$ cat src/rtl/apb_timer_mc.sv
// apb_timer_mc - multi-channel APB3 timer peripheral with built-in register file.
//
// Each of NUM_CH channels owns a prescaler, an up-counter, a compare value,
// an auto-reload/one-shot mode bit and a sticky expiry flag. A per-channel
// irq is raised while the flag is set and the channel's IRQ_EN bit is set.
//
// Register map (byte addresses, PADDR[1:0] ignored), channel ch at ch*0x10:
//   +0x0 CTRL   [0] EN, [1] AUTO_RELOAD, [8+:PRE_WIDTH] PRESCALE   RW
//   +0x4 COUNT  [CNT_WIDTH-1:0]                                    RW
//   +0x8 CMP    [CNT_WIDTH-1:0]                                    RW
//   +0xC STATUS [0] expired                                        RW1C
//   0x100 IRQ_EN   [NUM_CH-1:0]                                    RW
//   0x104 IRQ_PEND [NUM_CH-1:0] (= irq_o)                          RO
//
// Build option: define APB_TIMER_PSLVERR_EN to answer unmapped accesses and
// writes to IRQ_PEND with PSLVERR; otherwise PSLVERR is tied low.
//
// Ports:
//   HCLK, HRESET        clock, asynchronous active-high reset
//   PADDR/PWDATA/PWRITE APB request
//   PSEL/PENABLE        APB setup/access phase qualifiers
//   PRDATA              read data (0 outside a read access phase)
//   PREADY              always 1 (zero wait states)
//   PSLVERR             error response
//   irq_o               per-channel interrupt level
//   irq_any_o           OR of irq_o
module apb_timer_mc #(
  parameter int unsigned APB_ADDR_WIDTH = 9,
  parameter int unsigned NUM_CH         = 4,
  parameter int unsigned CNT_WIDTH      = 32,
  parameter int unsigned PRE_WIDTH      = 12
) (
  input  logic                      HCLK,
  input  logic                      HRESET,
  input  logic [APB_ADDR_WIDTH-1:0] PADDR,
  input  logic [31:0]               PWDATA,
  input  logic                      PWRITE,
  input  logic                      PSEL,
  input  logic                      PENABLE,
  output logic [31:0]               PRDATA,
  output logic                      PREADY,
  output logic                      PSLVERR,
  output logic [NUM_CH-1:0]         irq_o,
  output logic                      irq_any_o
);

  // Address decode
  logic        access;
  logic        wr;
  logic [31:0] addr;
  logic        upper;
  logic [3:0]  chn;
  logic [1:0]  off;
  logic        sel_irq_en;
  logic        sel_irq_pend;

  assign access       = PSEL && PENABLE;
  assign wr           = access && PWRITE;
  assign addr         = 32'(PADDR);
  assign upper        = |addr[31:8];
  assign chn          = addr[7:4];
  assign off          = addr[3:2];
  assign sel_irq_en   = (addr[31:2] == 30'h40);
  assign sel_irq_pend = (addr[31:2] == 30'h41);

  // Channel state
  logic [NUM_CH-1:0]    en;
  logic [NUM_CH-1:0]    auto_reload;
  logic [NUM_CH-1:0]    expired;
  logic [NUM_CH-1:0]    irq_en;
  logic [PRE_WIDTH-1:0] prescale [NUM_CH];
  logic [PRE_WIDTH-1:0] pcnt     [NUM_CH];
  logic [CNT_WIDTH-1:0] count    [NUM_CH];
  logic [CNT_WIDTH-1:0] cmp      [NUM_CH];

  // Per-channel strobes
  logic [NUM_CH-1:0] wr_ctrl;
  logic [NUM_CH-1:0] wr_count;
  logic [NUM_CH-1:0] wr_cmp;
  logic [NUM_CH-1:0] wr_status;
  logic [NUM_CH-1:0] kill;
  logic [NUM_CH-1:0] tick;
  logic [NUM_CH-1:0] fire;
  logic [NUM_CH-1:0] step_cnt;

  // Collision priorities are folded into the strobes: a CTRL write that
  // clears EN suppresses the tick, and a COUNT write suppresses both the
  // increment and the compare on that edge.
  always_comb begin
    wr_ctrl   = '0;
    wr_count  = '0;
    wr_cmp    = '0;
    wr_status = '0;
    kill      = '0;
    tick      = '0;
    fire      = '0;
    step_cnt  = '0;
    for (int unsigned i = 0; i < NUM_CH; i++) begin
      if (wr && !upper && (chn == 4'(i))) begin
        wr_ctrl[i]   = (off == 2'd0);
        wr_count[i]  = (off == 2'd1);
        wr_cmp[i]    = (off == 2'd2);
        wr_status[i] = (off == 2'd3);
      end
      kill[i]     = wr_ctrl[i] && !PWDATA[0];
      tick[i]     = en[i] && (pcnt[i] == prescale[i]) && !kill[i];
      fire[i]     = tick[i] && !wr_count[i] && (count[i] == cmp[i]);
      step_cnt[i] = tick[i] && !wr_count[i] && (count[i] != cmp[i]);
    end
  end

  always_ff @(posedge HCLK or posedge HRESET) begin
    if (HRESET) begin
      en          <= '0;
      auto_reload <= '0;
      expired     <= '0;
      irq_en      <= '0;
      for (int unsigned i = 0; i < NUM_CH; i++) begin
        prescale[i] <= '0;
        pcnt[i]     <= '0;
        count[i]    <= '0;
        cmp[i]      <= '0;
      end
    end else begin
      if (wr && sel_irq_en) begin
        irq_en <= PWDATA[NUM_CH-1:0];
      end
      for (int unsigned i = 0; i < NUM_CH; i++) begin
        if (!en[i] || kill[i] || (pcnt[i] == prescale[i])) begin
          pcnt[i] <= '0;
        end else begin
          pcnt[i] <= pcnt[i] + PRE_WIDTH'(1);
        end

        // A CTRL write overrides the one-shot self-disable on the same edge.
        if (wr_ctrl[i]) begin
          en[i]          <= PWDATA[0];
          auto_reload[i] <= PWDATA[1];
          prescale[i]    <= PWDATA[8 +: PRE_WIDTH];
        end else if (fire[i] && !auto_reload[i]) begin
          en[i] <= 1'b0;
        end

        if (wr_count[i]) begin
          count[i] <= PWDATA[CNT_WIDTH-1:0];
        end else if (step_cnt[i]) begin
          count[i] <= count[i] + CNT_WIDTH'(1);
        end else if (fire[i] && auto_reload[i]) begin
          count[i] <= '0;
        end

        if (wr_cmp[i]) begin
          cmp[i] <= PWDATA[CNT_WIDTH-1:0];
        end

        // Hardware set beats a same-edge write-1-to-clear.
        if (fire[i]) begin
          expired[i] <= 1'b1;
        end else if (wr_status[i] && PWDATA[0]) begin
          expired[i] <= 1'b0;
        end
      end
    end
  end

  assign irq_o     = expired & irq_en;
  assign irq_any_o = |irq_o;
  assign PREADY    = 1'b1;

  // Read mux; unmapped or non-read cycles return 0.
  logic [31:0] rdata;

  always_comb begin
    rdata = '0;
    if (access && !PWRITE) begin
      if (sel_irq_en) begin
        rdata[NUM_CH-1:0] = irq_en;
      end else if (sel_irq_pend) begin
        rdata[NUM_CH-1:0] = irq_o;
      end else if (!upper) begin
        for (int unsigned i = 0; i < NUM_CH; i++) begin
          if (chn == 4'(i)) begin
            case (off)
              2'd0: begin
                rdata[0]              = en[i];
                rdata[1]              = auto_reload[i];
                rdata[8 +: PRE_WIDTH] = prescale[i];
              end
              2'd1:    rdata[CNT_WIDTH-1:0] = count[i];
              2'd2:    rdata[CNT_WIDTH-1:0] = cmp[i];
              default: rdata[0]             = expired[i];
            endcase
          end
        end
      end
    end
  end

  assign PRDATA = rdata;

`ifdef APB_TIMER_PSLVERR_EN
  logic ch_mapped;
  logic mapped;

  assign ch_mapped = (32'(chn) < NUM_CH);
  assign mapped    = upper ? (sel_irq_en || sel_irq_pend) : ch_mapped;
  assign PSLVERR   = access && (!mapped || (PWRITE && sel_irq_pend));
`else
  assign PSLVERR = 1'b0;
`endif

  logic unused_bits;
  assign unused_bits = ^{addr[1:0], PWDATA};

endmodule

$ cat config.mk
export PLATFORM = ihp-sg13g2
export DESIGN_NAME = apb_timer_mc
export DESIGN_NICKNAME = d
export VERILOG_FILES = /design/src/rtl/apb_timer_mc.sv
export SDC_FILE = /design/constraint.sdc
export NUM_CORES = 1
export LEC_CHECK = 0
export BUFFER_PORTS_ARGS = -buffer_cell sg13g2_buf_2
export CAP_MARGIN = 20
export CELL_PAD_IN_SITES_DETAIL_PLACEMENT = 0
export CELL_PAD_IN_SITES_GLOBAL_PLACEMENT = 2
export CORE_MARGIN = 22
export CORE_UTILIZATION = 45
export CTS_CLUSTER_SIZE = 7
export DETAILED_ROUTE_END_ITERATION = 6
export PLACE_DENSITY = 0.85
export SLEW_MARGIN = 20
export SYNTH_ARGS = -nofsm -noshare
export SYNTH_HDL_FRONTEND = slang
export SYNTH_SLANG_ARGS = --single-unit
$ cat constraint.sdc
create_clock -name HCLK -period 11.66 [get_ports HCLK]
set_input_delay 1.749 -clock HCLK [delete_from_list [all_inputs] [get_ports HCLK]]
set_output_delay 1.749 -clock HCLK [all_outputs]
set_load 0.005 [all_outputs]
==> Yosys cells after proc, flatten, opt, wreduce, memory -nomap -nowiden <==
Index checks and enable logic that the tools add are counted.
W data, S select, Z words.
{ "op_classes": {"n_lt_le_gt_ge": 0, "n_div": 0, "eq_ne": 20, "bitwise_logic": 1, "addsub": 8, "multipliers": 0, "shift": 0, "n_reduce_logical": 87, "mux": 82} }
{ "ops": {"columns": ["cell", "n"], "rows": [
  ["$mux W32", 22],
  ["$pmux W12 S3", 4],
  ["$add A32 B1 Y32 const B", 4],
  ["$eq A32 B32 Y1", 4],
  ["$ne A32 B32 Y1", 4],
  ["$pmux W12 S2", 4],
  ["$mux W28", 2],
  ["$add A12 B1 Y12 const B", 4],
  ["$eq A12 B12 Y1", 4],
  ["$mux W12", 4],
  ["$pmux W6 S2", 4],
  ["$logic_and A1 B1 Y1", 45],
  ["$mux W1", 32],
  ["$pmux W1 S3", 8],
  ["$logic_not A1 Y1", 19],
  ["$reduce_bool A2 Y1", 8],
  ["$eq A7 B7 Y1 const B", 2],
  ["$reduce_bool A3 Y1", 4],
  ["$eq A4 B2 Y1 const B", 2],
  ["$logic_or A1 B1 Y1", 8],
  ["$mux W4", 2],
  ["$and A4 B4 Y4", 1],
  ["$eq A2 B2 Y1 const B", 2],
  ["$eq A4 B1 Y1 const B", 1],
  ["other kinds (4)", 4]
]} }
{ "word_totals": {"n_memories": 0, "reg_bits": 368, "elab_cells": 227, "out_inout_bits": 39, "mem_bits_rw": 0, "mem_bits_ro": 0, "latch_bits": 0} }

==> Depth between registers and ports, before layout <==
Gate-level depths: netlist (run 1).
{ "logic_depth": {"word_depth": 17, "ltp_mapped": 12, "depth_no_buf": 7} }

==> Worst setup path after synthesis (run 1) <==
OpenSTA, ideal clock, no wires.
{ "synth_path": {"path_type": "input to output", "startpoint": "input PADDR[3]", "endpoint": "output PRDATA[16]", "stages": 9, "slack_ps": 7221, "arrival_time_ps": 2690, "path_cell_list": "buf_1 -> buf_2 -> buf_2 -> buf_2 -> mux2_1 -> a22oi_1 -> nor2_1 -> nor4_1 -> nor2_1"} }
{ "synth_between": {"elab_chain_len": 17, "word_cells_on_any_way": 21, "classes_between": "eq/ne (4); mux (16); reduce/logical (1)"} }
{ "synth_rtl": {"columns": ["element", "line", "source"], "rows": [
  ["from (decl)", "35", "input logic [APB_ADDR_WIDTH-1:0] PADDR,"],
  ["$eq A2 B2 Y1, or another cell as far along", "183", "case (off)"],
  ["$pmux W12 S3", "183", null],
  ["$mux W32", "182", "if (chn == 4'(i)) begin"],
  ["$mux W32", "180", "end else if (!upper) begin"],
  ["$mux W32", "178", "end else if (sel_irq_pend) begin"],
  ["$mux W32", "176", "if (sel_irq_en) begin"],
  ["$mux W32", "175", "if (access && !PWRITE) begin"],
  ["$pmux W12 S3", "183", null],
  ["$mux W32", "182", null],
  ["$pmux W12 S3", "183", null],
  ["$mux W32", "182", null],
  ["$pmux W12 S3", "183", null],
  ["$mux W32", "182", null],
  ["$mux W32", "180", null],
  ["$mux W28", "178", null],
  ["$mux W28 (*)", "176", null],
  ["$mux W32 (*)", "175", null],
  ["to (decl)", "40", "output logic [31:0] PRDATA,"]
]} }
Every way passes the cells marked *; elsewhere a longest branch is shown, timed or not. The select of a mux whose other input is x is not followed.

==> Worst setup path in the final report (run 1) <==
{ "layout_path": {"startpoint": "input PADDR[3]", "endpoint": "output PRDATA[25]"} }
{ "layout_between": {"elab_chain_len": 17, "word_cells_on_any_way": 20, "classes_between": "eq/ne (4); mux (16)"} }
{ "layout_rtl": {"columns": ["element", "line"], "rows": [
  ["$eq A2 B2 Y1 or $eq A2 B1 Y1 (tied branches)", "183"],
  ["$pmux W12 S2", "183"],
  ["$mux W32", "182"],
  ["$mux W32", "180"],
  ["$mux W32", "178"],
  ["$mux W32", "176"],
  ["$mux W32", "175"],
  ["$pmux W12 S2", "183"],
  ["$mux W32", "182"],
  ["$pmux W12 S2", "183"],
  ["$mux W32", "182"],
  ["$pmux W12 S2", "183"],
  ["$mux W32", "182"],
  ["$mux W32", "180"],
  ["$mux W28", "178"],
  ["$mux W28 (*)", "176"],
  ["$mux W32 (*)", "175"]
]} }
Marked as above.

==> results.yml, run 1 <==
finish:
  fin_cells: 2541
  mostFrequentLayoutCells: "368 x dfrbpq_1, 266 x nor2_1, 249 x a22oi_1, 227 x mux2_1, 223 x buf_1"
  syn2layout_area_growth_pct: 4.76
  fillers: 5322
  layout_commonest_cell: "dfrbpq_1"
  nets: 2585
  drive_gt1_frac: 0.0641
  multi_input_area_mm2: 0.0195
  diodes: 0
  fin_util: 0.474
  register_area_mm2: 0.0180
drt:
  drt-initial-drc-count: 1352
  antenna_left: 0
  wl_metal4_um: 5100
  drt-metal2-wl_um: 49600
  wl_um: 103000
  drcViolationCount: 0
  drtPass1Iterations: 5
  vias: 18500
  metal3_length_um: 48300
  via_per_inst: 7.28
  routedWlPerCell_um: 40.7
timing:
  setup_ws_ns: 6.02
  drv_fanout: 0
  report.final.slew_viol_count: 0
  skew_ns: 0.00788
  slew_headroom: 0.694
  min_period_over_period: 0.484
  hold_viol: 0
  layout_min_cycle_time_ns: 5.64
  worstMarginPinSlew_ns: 0.766
  rsz0062_at_grt: "no"
  max_freq_mhz: 177
  tns_ns: 0
  setup-violations-final: 0
synthesis:
  yosysWarnings: 1
  synthCells: 2530
  synth_area_mm2: 0.0415
  syn_area_per_cell_um2: 16.4
  synthesis.nets: 2576
  ys_seq_area_frac: 0.435
  yosysUniqueCellTypes: 37
  synth_seq_cells: 368
global_route:
  grt_max_degree: 9
  grt_pass1_wl_um: 150000
  antenna_found_initial: 0
  gr-usage-all-layers: 0.109
  grt_pass1_vias: 18600
  grt-ovfl-total: 0
clock_tree:
  clkTransAtPathRegs_ns: 0.02
  root_buffer: "buf_16"
  clockBufferDepth: 3
  cts_resized: 0
  htreeDepth: 3
  ctsHoldBuffers: 0
  cts_num_sinks: 368
  numCtsBuffers: 62
  postCtsSetupBuffers: 0
  cts_tree: "done"
  worstSkewPairLatency_ns: 0.30
floorplan:
  row_count: 80
  fp.dieW_um: 348
  die_area_mm2: 0.121
  die_y_um: 348
  tap-cell-count: 0
  io_pins: 85
  core_mm2: 0.0917
  initial_core_util: 0.452
placement:
  place_hpwl_um: 81400
  post-place-cells: 2475
  portBuffers: 80
  preCtsSetupSlack_ns: 6.07
  place.gp.congestion: 0.536
worst_setup_path:
  critical_path_arrival_ns: 3.89
  cp-start-kind: "input port"
  crit_type: "in -> out"
  crit_fanout: 8
  worstRegToRegCells: 8
  required_ns: 9.91
  end_kind: "output port"
worst_hold_path:
  hp-class: "reg -> reg"
  hold_path_depth: 2
run_status:
  status: "complete, no violations"
power:
  p_leak_nw: 3250
  power_density_mw_per_mm2: 89.6
  ir_worst_vdd_uv: 1620
  p_total_w: 0.00389
job:
  cap_violations: 0
==> area by class of cell <==
class / count / share of cell area
clock buffer: 66 / 0.0684
inverter: 115 / 0.0145
multi-input combinational: 1687 / 0.448
sequential: 368 / 0.415
tie: 2 / 0.000334
timing repair buffer: 303 / 0.0540
==> synth_stat cells, drive strengths merged <==
master / count / share of area
nand2: 140 / 0.025
a21o: 10 / 0.0031
dfrbpq: 368 / 0.43
tielo: 1 / 0.00018
nand2b: 12 / 0.0026
nand3b: 3 / 0.00092
inv: 115 / 0.015
or3: 4 / 0.0012
xnor2: 154 / 0.054
a22oi: 249 / 0.065
mux2: 227 / 0.099
nor2b: 7 / 0.0015
nand3: 70 / 0.015
or2: 13 / 0.0028
buf: 358 / 0.081
nor4: 79 / 0.022
or4: 6 / 0.0021
nor2: 274 / 0.049
nor3: 20 / 0.0047
mux4: 4 / 0.0037
and4: 6 / 0.0021
and3: 3 / 0.00092
and2: 22 / 0.0048
tiehi: 1 / 0.00018
o21ai: 134 / 0.029
a21oi: 16 / 0.0035
a221oi: 7 / 0.0025
nand4: 61 / 0.016
xor2: 166 / 0.058
==> through the flow <==
| stage | hold WS [ns] | instance area, um2 |
|---|---|---|
| after floorplan | 0.272 | 41500 |
| after global placement | 0.289 | 40500 |
| after detailed placement | 0.294 | 40500 |
| after CTS | 0.300 | 43400 |
| after global routing | 0.324 | 43400 |
| final | 0.299 | 43400 |
==> worst max-delay path, stage by stage <==
cell     delay (ns)
buf_2          0.08
nor2b_1        0.59
buf_1          0.33
buf_1          0.20
buf_1          0.18
buf_1          0.19
a22oi_1        0.12
nor2_1         0.15
nor4_1         0.11
nor2_1         0.08
buf_2          0.10
==> report_power, final <==
part	internal [W]	total [W]	switching [W]
combinational	0.000223	0.000573	0.000349
sequential	0.00192	0.00209	0.000170
clock	0.000815	0.00123	0.000408
total	0.00296	0.00389	0.000927
==> worst paths after layout <==
| check | start | endpoint | slack, ns |
|---|---|---|---|
| setup / recovery | PADDR[3] | PRDATA[25] | 6.02 |
| hold / removal | irq_en[0] | irq_en[0] | 0.30 |
| setup reg to reg | count[103] | count[124] | 8.99 |
| hold reg to reg | irq_en[0] | irq_en[0] | 0.30 |
| max in group asynchronous | HRESET | count[93] | 8.27 |
| min in group asynchronous | HRESET | pcnt[16] | 1.85 |
==> sequential cells by signal, summed over array words and instances (netlist names) <==
signal       cells
cmp            128
count          128
pcnt            48
prescale        48
auto_reload      4
en               4
expired          4
irq_en           4
==> logic make-up (layout without fill, tap and decap cells) <==
kind of cell / Yosys count / after routing / synth area share
and+or+nand+nor: 720 / 720 / 0.150
buffers and inverters: 473 / 484 / 0.0958
AOI/OAI and AO/OA: 416 / 416 / 0.103
DFF: 368 / 368 / 0.435
xor gates and xnor gates: 320 / 320 / 0.112
muxes: 231 / 231 / 0.103
other: 2 / 2 / 0.000350
==> layer usage <==
layer / GRT usage / up-vias / part of all wire
Metal3: 0.182 / 671 / 0.47
Metal5: 0.000646 / - / 0.0036
Metal4: 0.00427 / 26 / 0.049
Metal1: - / 8912 / -
Metal2: 0.257 / 8892 / 0.48
(Power assumes the default switching activity.)
==> run 2, diff against run 1 <==
- ABC_AREA: not set -> 1
- CORE_UTILIZATION: 45 -> 40
- PLACE_DENSITY: 0.85 -> 0.8
- clock period: 11.66 -> 5.4 ns (I/O delays scaled with it)
==> results.yml, run 2 <==
run_status:
  status: "complete, no violations"
worst_setup_path:
  cpMostUsedCell: "nor2_1"
  crit_family: "simple AND/OR/NAND/NOR gates"
  end_kind: "register"
  slowest_stage: "nand2_1"
  critPathBufInv: 6
  required_ns: 5.57
  critical_path_arrival_ns: 3.97
  crit_fanout: 8
  slowest_delay_ns: 0.43
  cp_cell_sequence: "buf_2 > nor2_1 > nand3_1 > buf_1 > nor2_1 > nand2_1 > nor2_1 > nor2_1 > nand3_1 > nor2_1 > inv_1 > nand3_1 > inv_1 > buf_1 > buf_1 > a21oi_1 > a22oi_1"
  crit_type: "in -> reg"
  cp-start-kind: "input port"
floorplan:
  core_mm2: 0.0991
  initial_core_util: 0.404
  die_area_mm2: 0.130
  io_pins: 85
  die_y_um: 360
  row_count: 83
  fp.dieW_um: 360
  tap-cell-count: 0
placement:
  place_hpwl_um: 92200
  dpl-instance-area_mm2: 0.0399
  place.gp.congestion: 0.567
  portBuffers: 80
  preCtsSetupSlack_ns: 1.34
timing:
  rsz0062_at_grt: "no"
  hold_ws_ns: 0.296
  report.final.slew_viol_count: 0
  setup-violations-final: 0
  slew_headroom: 0.770
  max_freq_mhz: 263
  drv_fanout: 0
  layout_min_cycle_time_ns: 3.81
  worstMarginPinSlew_ns: 0.576
  tns_ns: 0
  setup_ws_ns: 1.59
  skew_ns: 0.0101
  min_period_over_period: 0.705
  hold_viol: 0
drt:
  routedWlPerCell_um: 38.3
  drcViolationCount: 0
  wl_um: 114000
  drt-initial-drc-count: 1566
  vias: 20700
  drtPass1Iterations: 5
  via_per_inst: 6.95
  antenna_left: 0
synthesis:
  yosysWarnings: 1
  yosys-top-cells-area: "dfrbpq_1 45%, nand2_1 11%, o21ai_1 6.0%, a22oi_1 5.3%, buf_1 4.3%"
  synth_area_mm2: 0.0400
  synth_seq_cells: 368
  yosysTopAreaCellShare: 0.451
  synthTopCellsByCount: "584 x nand2_1, 368 x dfrbpq_1, 265 x o21ai_1"
  synthesis.nets: 2913
  syn_area_per_cell_um2: 14.0
  yosys.area.top_type: "dfrbpq_1"
  ys_seq_area_frac: 0.451
  yosysMostFrequentCell: "nand2_1"
  synthCells: 2867
  yosysUniqueCellTypes: 35
  synth_top_flop_cell: "dfrbpq_1"
clock_tree:
  ctsHoldBuffers: 0
  htreeDepth: 3
  cts_tree: "done"
  postCtsSetupBuffers: 0
  clockBufferDepth: 3
  worstSkewPairLatency_ns: 0.30
  clkTransAtPathRegs_ns: 0.02
  numCtsBuffers: 62
  cts_resized: 0
  cts_num_sinks: 368
  root_buffer: "buf_16"
finish:
  syn2layout_area_growth_pct: 7.01
  layout_commonest_cell: "nand2_1"
  diodes: 0
  top_regs: "cmp: 128 flops, count: 128 flops"
  nets: 3015
  drive_gt1_frac: 0.0640
  mostFrequentLayoutCells: "584 x nand2_1, 368 x dfrbpq_1, 265 x o21ai_1, 259 x inv_1, 247 x buf_1"
  final_cell_area_mm2: 0.0428
worst_hold_path:
  hp-class: "reg -> reg"
global_route:
  antenna_found_initial: 1
  gr-usage-all-layers: 0.111
  grt_max_degree: 9
  use_metal4: 0.00326
  busiest_layer: "Metal2"
  grtUsagemetal2: 0.252
  grt-ovfl-total: 0
  grt_pass1_wl_um: 161000
  globalRoutemetal3Util: 0.193
  grt_pass1_vias: 19800
power:
  ir_worst_vdd_uv: 9830
  p_leak_nw: 3700
  power_density_mw_per_mm2: 211
  p_total_w: 0.00905
job:
  cap_violations: 0
==> run 2: changes by cell type in the layout (fill, tap and decap cells not counted), sizes merged, moves of 39 or more <==
cell and change:
nor2 -46, mux2 -227, o21ai +131, nand3 +113, inv +154, nor4 -39
nor3 +56, a21oi +53, xor2 -89, nand2 +451, xnor2 -68, a22oi -53
==> run 2: final timing paths <==
kind / from / cells past startpoint / end / slack, ns
max: PADDR[6] / 17 / count[24] / 1.59
min reg2reg: pcnt[24] / 1 / pcnt[24] / 0.30
max in group asynchronous: HRESET / 7 / count[35] / 3.29
min in group asynchronous: HRESET / 2 / count[105] / 0.79
max reg2reg: count[96] / 16 / count[127] / 1.65
min: pcnt[24] / 1 / pcnt[24] / 0.30
==> run 2: kinds of logic after synthesis <==
family	count (synthesis)	synth area share
buffers and inverters	558	0.104
AO/OA/AOI/OAI	551	0.136
flip-flops	368	0.451
AND/OR/NAND/NOR	1225	0.249
other	2	0.000363
XOR/XNOR	163	0.0591
==> run 2: metrics by stage <==
step           utilization  std cells
2_1_floorplan            -       2867
3_3_place_gp         0.402       2905
3_5_place_dp         0.402       2905
4_1_cts              0.432       2971
5_1_grt              0.432       2971
6_report             0.432       2971
==> run 2: cell type report <==
type,instances,area (um2)
Sequential cell,368,18000
Timing Repair Buffer,327,2520
Multi-Input combinational cell,1939,17800
Inverter,269,1480
Fill cell,6155,56300
Clock buffer,66,2970
Tie cell,2,14.5
==> run 2: where the power goes <==
group	switching (W)	total, W	internal (W)
sequential	0.000456	0.00482	0.00437
combinational	0.00100	0.00157	0.000568
clock	0.000890	0.00265	0.00176
total	0.00235	0.00905	0.00669
==> run 2: metal layers <==
metal	wire (um)	vias to the layer above
Metal1	-	9923
Metal2	52100	9861
Metal3	54700	847
Metal4	6750	22
Metal5	410	-
==> run 3, diff against run 2 <==
- CORE_UTILIZATION: 40 -> 37
- PLACE_DENSITY: 0.8 -> 0.78
- clock period: 5.4 -> 3.5 ns (I/O delays scaled with it)
==> results.yml, run 3 (synthesized netlist as in run 2, its figures left out) <==
run_status:
  status: "complete, no violations"
job:
  cap_violations: 0
floorplan:
  io_pins: 85
  tap-cell-count: 0
  row_count: 86
  die_area_mm2: 0.139
  initial_core_util: 0.374
  core_mm2: 0.107
  die_y_um: 373
  fp.dieW_um: 373
power:
  ir_worst_vdd_uv: 9610
  p_int_w: 0.0103
  power.switching_w: 0.00361
  p_total_w: 0.0140
  p_leak_nw: 4180
  power_density_mw_per_mm2: 324
  clock_power_share: 0.294
  pwr-share-seq: 0.534
  netSwitchingFraction: 0.259
  p_comb_frac: 0.172
clock_tree:
  numCtsBuffers: 62
  clockBufferDepth: 3
  htreeDepth: 3
  cts_num_sinks: 368
  cts_tree: "done"
  root_buffer: "buf_16"
  clkTransAtPathRegs_ns: 0.03
  worstSkewPairLatency_ns: 0.30
finish:
  drive_gt1_frac: 0.0700
  fillers: 6746
  nets: 3042
  syn2layout_area_growth_pct: 7.66
  top_regs: "cmp: 128 flops, count: 128 flops"
  mostFrequentLayoutCells: "584 x nand2_1, 368 x dfrbpq_1, 265 x o21ai_1, 259 x inv_1, 254 x buf_1"
  fin_util: 0.403
  layout_commonest_cell: "nand2_1"
  diodes: 0
global_route:
  gr-usage-all-layers: 0.108
  grt-ovfl-total: 0
  antenna_found_initial: 0
  grt_max_degree: 9
  grt_pass1_vias: 20100
  grt_pass1_wl_um: 165000
worst_setup_path:
  critical_path_arrival_ns: 3.44
  slowest_delay_ns: 0.34
  required_ns: 3.67
  cp_cell_sequence: "nand2_2 > nor3_2 > nand4_1 > nor3_2 > nand4_1 > nor3_2 > nand4_1 > nor3_2 > nand4_1 > nor3_2 > nand4_1 > buf_4 > buf_1 > nor3_2 > nor2_1 > o21ai_1 > nand2_1"
  end_kind: "register"
  crit_type: "reg -> reg"
  cp-start-kind: "register"
  cpMostUsedCell: "nor3_2"
  crit_fanout: 5
  slowest_stage: "nand4_1"
timing:
  layout_min_cycle_time_ns: 3.27
  skew_ns: 0.00977
  max_freq_mhz: 306
  min_period_over_period: 0.933
  report.final.slew_viol_count: 0
  setup-violations-final: 0
  worstMarginPinSlew_ns: 0.573
  slew_headroom: 0.771
  drv_fanout: 0
  hold_viol: 0
  tns_ns: 0
  rsz0062_at_grt: "no"
placement:
  place.gp.congestion: 0.562
  place_hpwl_um: 94600
  portBuffers: 80
drt:
  wl_um: 117000
  via_per_inst: 6.85
  drcViolationCount: 0
  drt-initial-drc-count: 1412
  drtPass1Iterations: 5
  antenna_left: 0
  routedWlPerCell_um: 39.0
  vias: 20500
worst_hold_path:
  hp-class: "reg -> reg"
run 3: final cells by class:
| class | count | area [um2] | area share |
|---|---|---|---|
| clock buffer | 66 | 2970 | 0.0690 |
| multi-input combinational | 1939 | 17800 | 0.413 |
| tie | 2 | 14.5 | 0.000337 |
| inverter | 269 | 1490 | 0.0345 |
| timing repair buffer | 354 | 2780 | 0.0644 |
| sequential | 368 | 18000 | 0.418 |
run 3: through the flow:
step	worst slack (ns)	area, um2	hold WS [ns]	cells
after floorplan	1.17	40000	0.269	2867
after global placement	0.285	40100	0.289	2931
after detailed placement	0.237	40100	0.289	2931
after CTS	0.219	43100	0.300	2997
after global routing	0.00738	43100	0.320	2998
final	0.235	43100	0.292	2998
run 3: critical path, delay by kind of cell, from the launching register on:
| family | cells | cell delay (ns) |
|---|---|---|
| compound gates | 1 | 0.05 |
| buf+inv | 2 | 0.22 |
| flops | 1 | 0.25 |
| simple gates | 14 | 2.61 |
run 3: layer usage:
layer / routed length [um] / up-vias / global-route usage
Metal5: 138 / - / 0
Metal1: - / 9968 / -
Metal2: 53400 / 9800 / 0.243
Metal4: 7370 / 11 / 0.00854
Metal3: 56000 / 770 / 0.187
run 3: power by group through the flow:
stage	sequential, W	combinational [W]	clock [W]
floorplan	0.00700	0.00218	0
global placement	0.00747	0.00234	0
detailed placement	0.00749	0.00236	0
CTS	0.00745	0.00237	0.00409
global route	0.00753	0.00265	0.00425
finish	0.00745	0.00240	0.00410
run 3: timing repair:
action | in CTS | in global routing
hold endpoints to repair | 0 | 0
gates resized for setup | 0 | 0
hold buffers | 0 | 0
setup buffers | 0 | 1
setup endpoints to repair | 0 | 4
run 3: final timing paths:
path | end | from | slack (ns) | cells after the start
min in group asynchronous | prescale[8] | HRESET | 0.62 | 3
setup / recovery | count[60] | count[32] | 0.23 | 17
max in group asynchronous | count[88] | HRESET | 2.01 | 6
hold / removal | pcnt[36] | pcnt[36] | 0.29 | 1
hold reg to reg | pcnt[36] | pcnt[36] | 0.29 | 1
setup reg to reg | count[60] | count[32] | 0.23 | 17
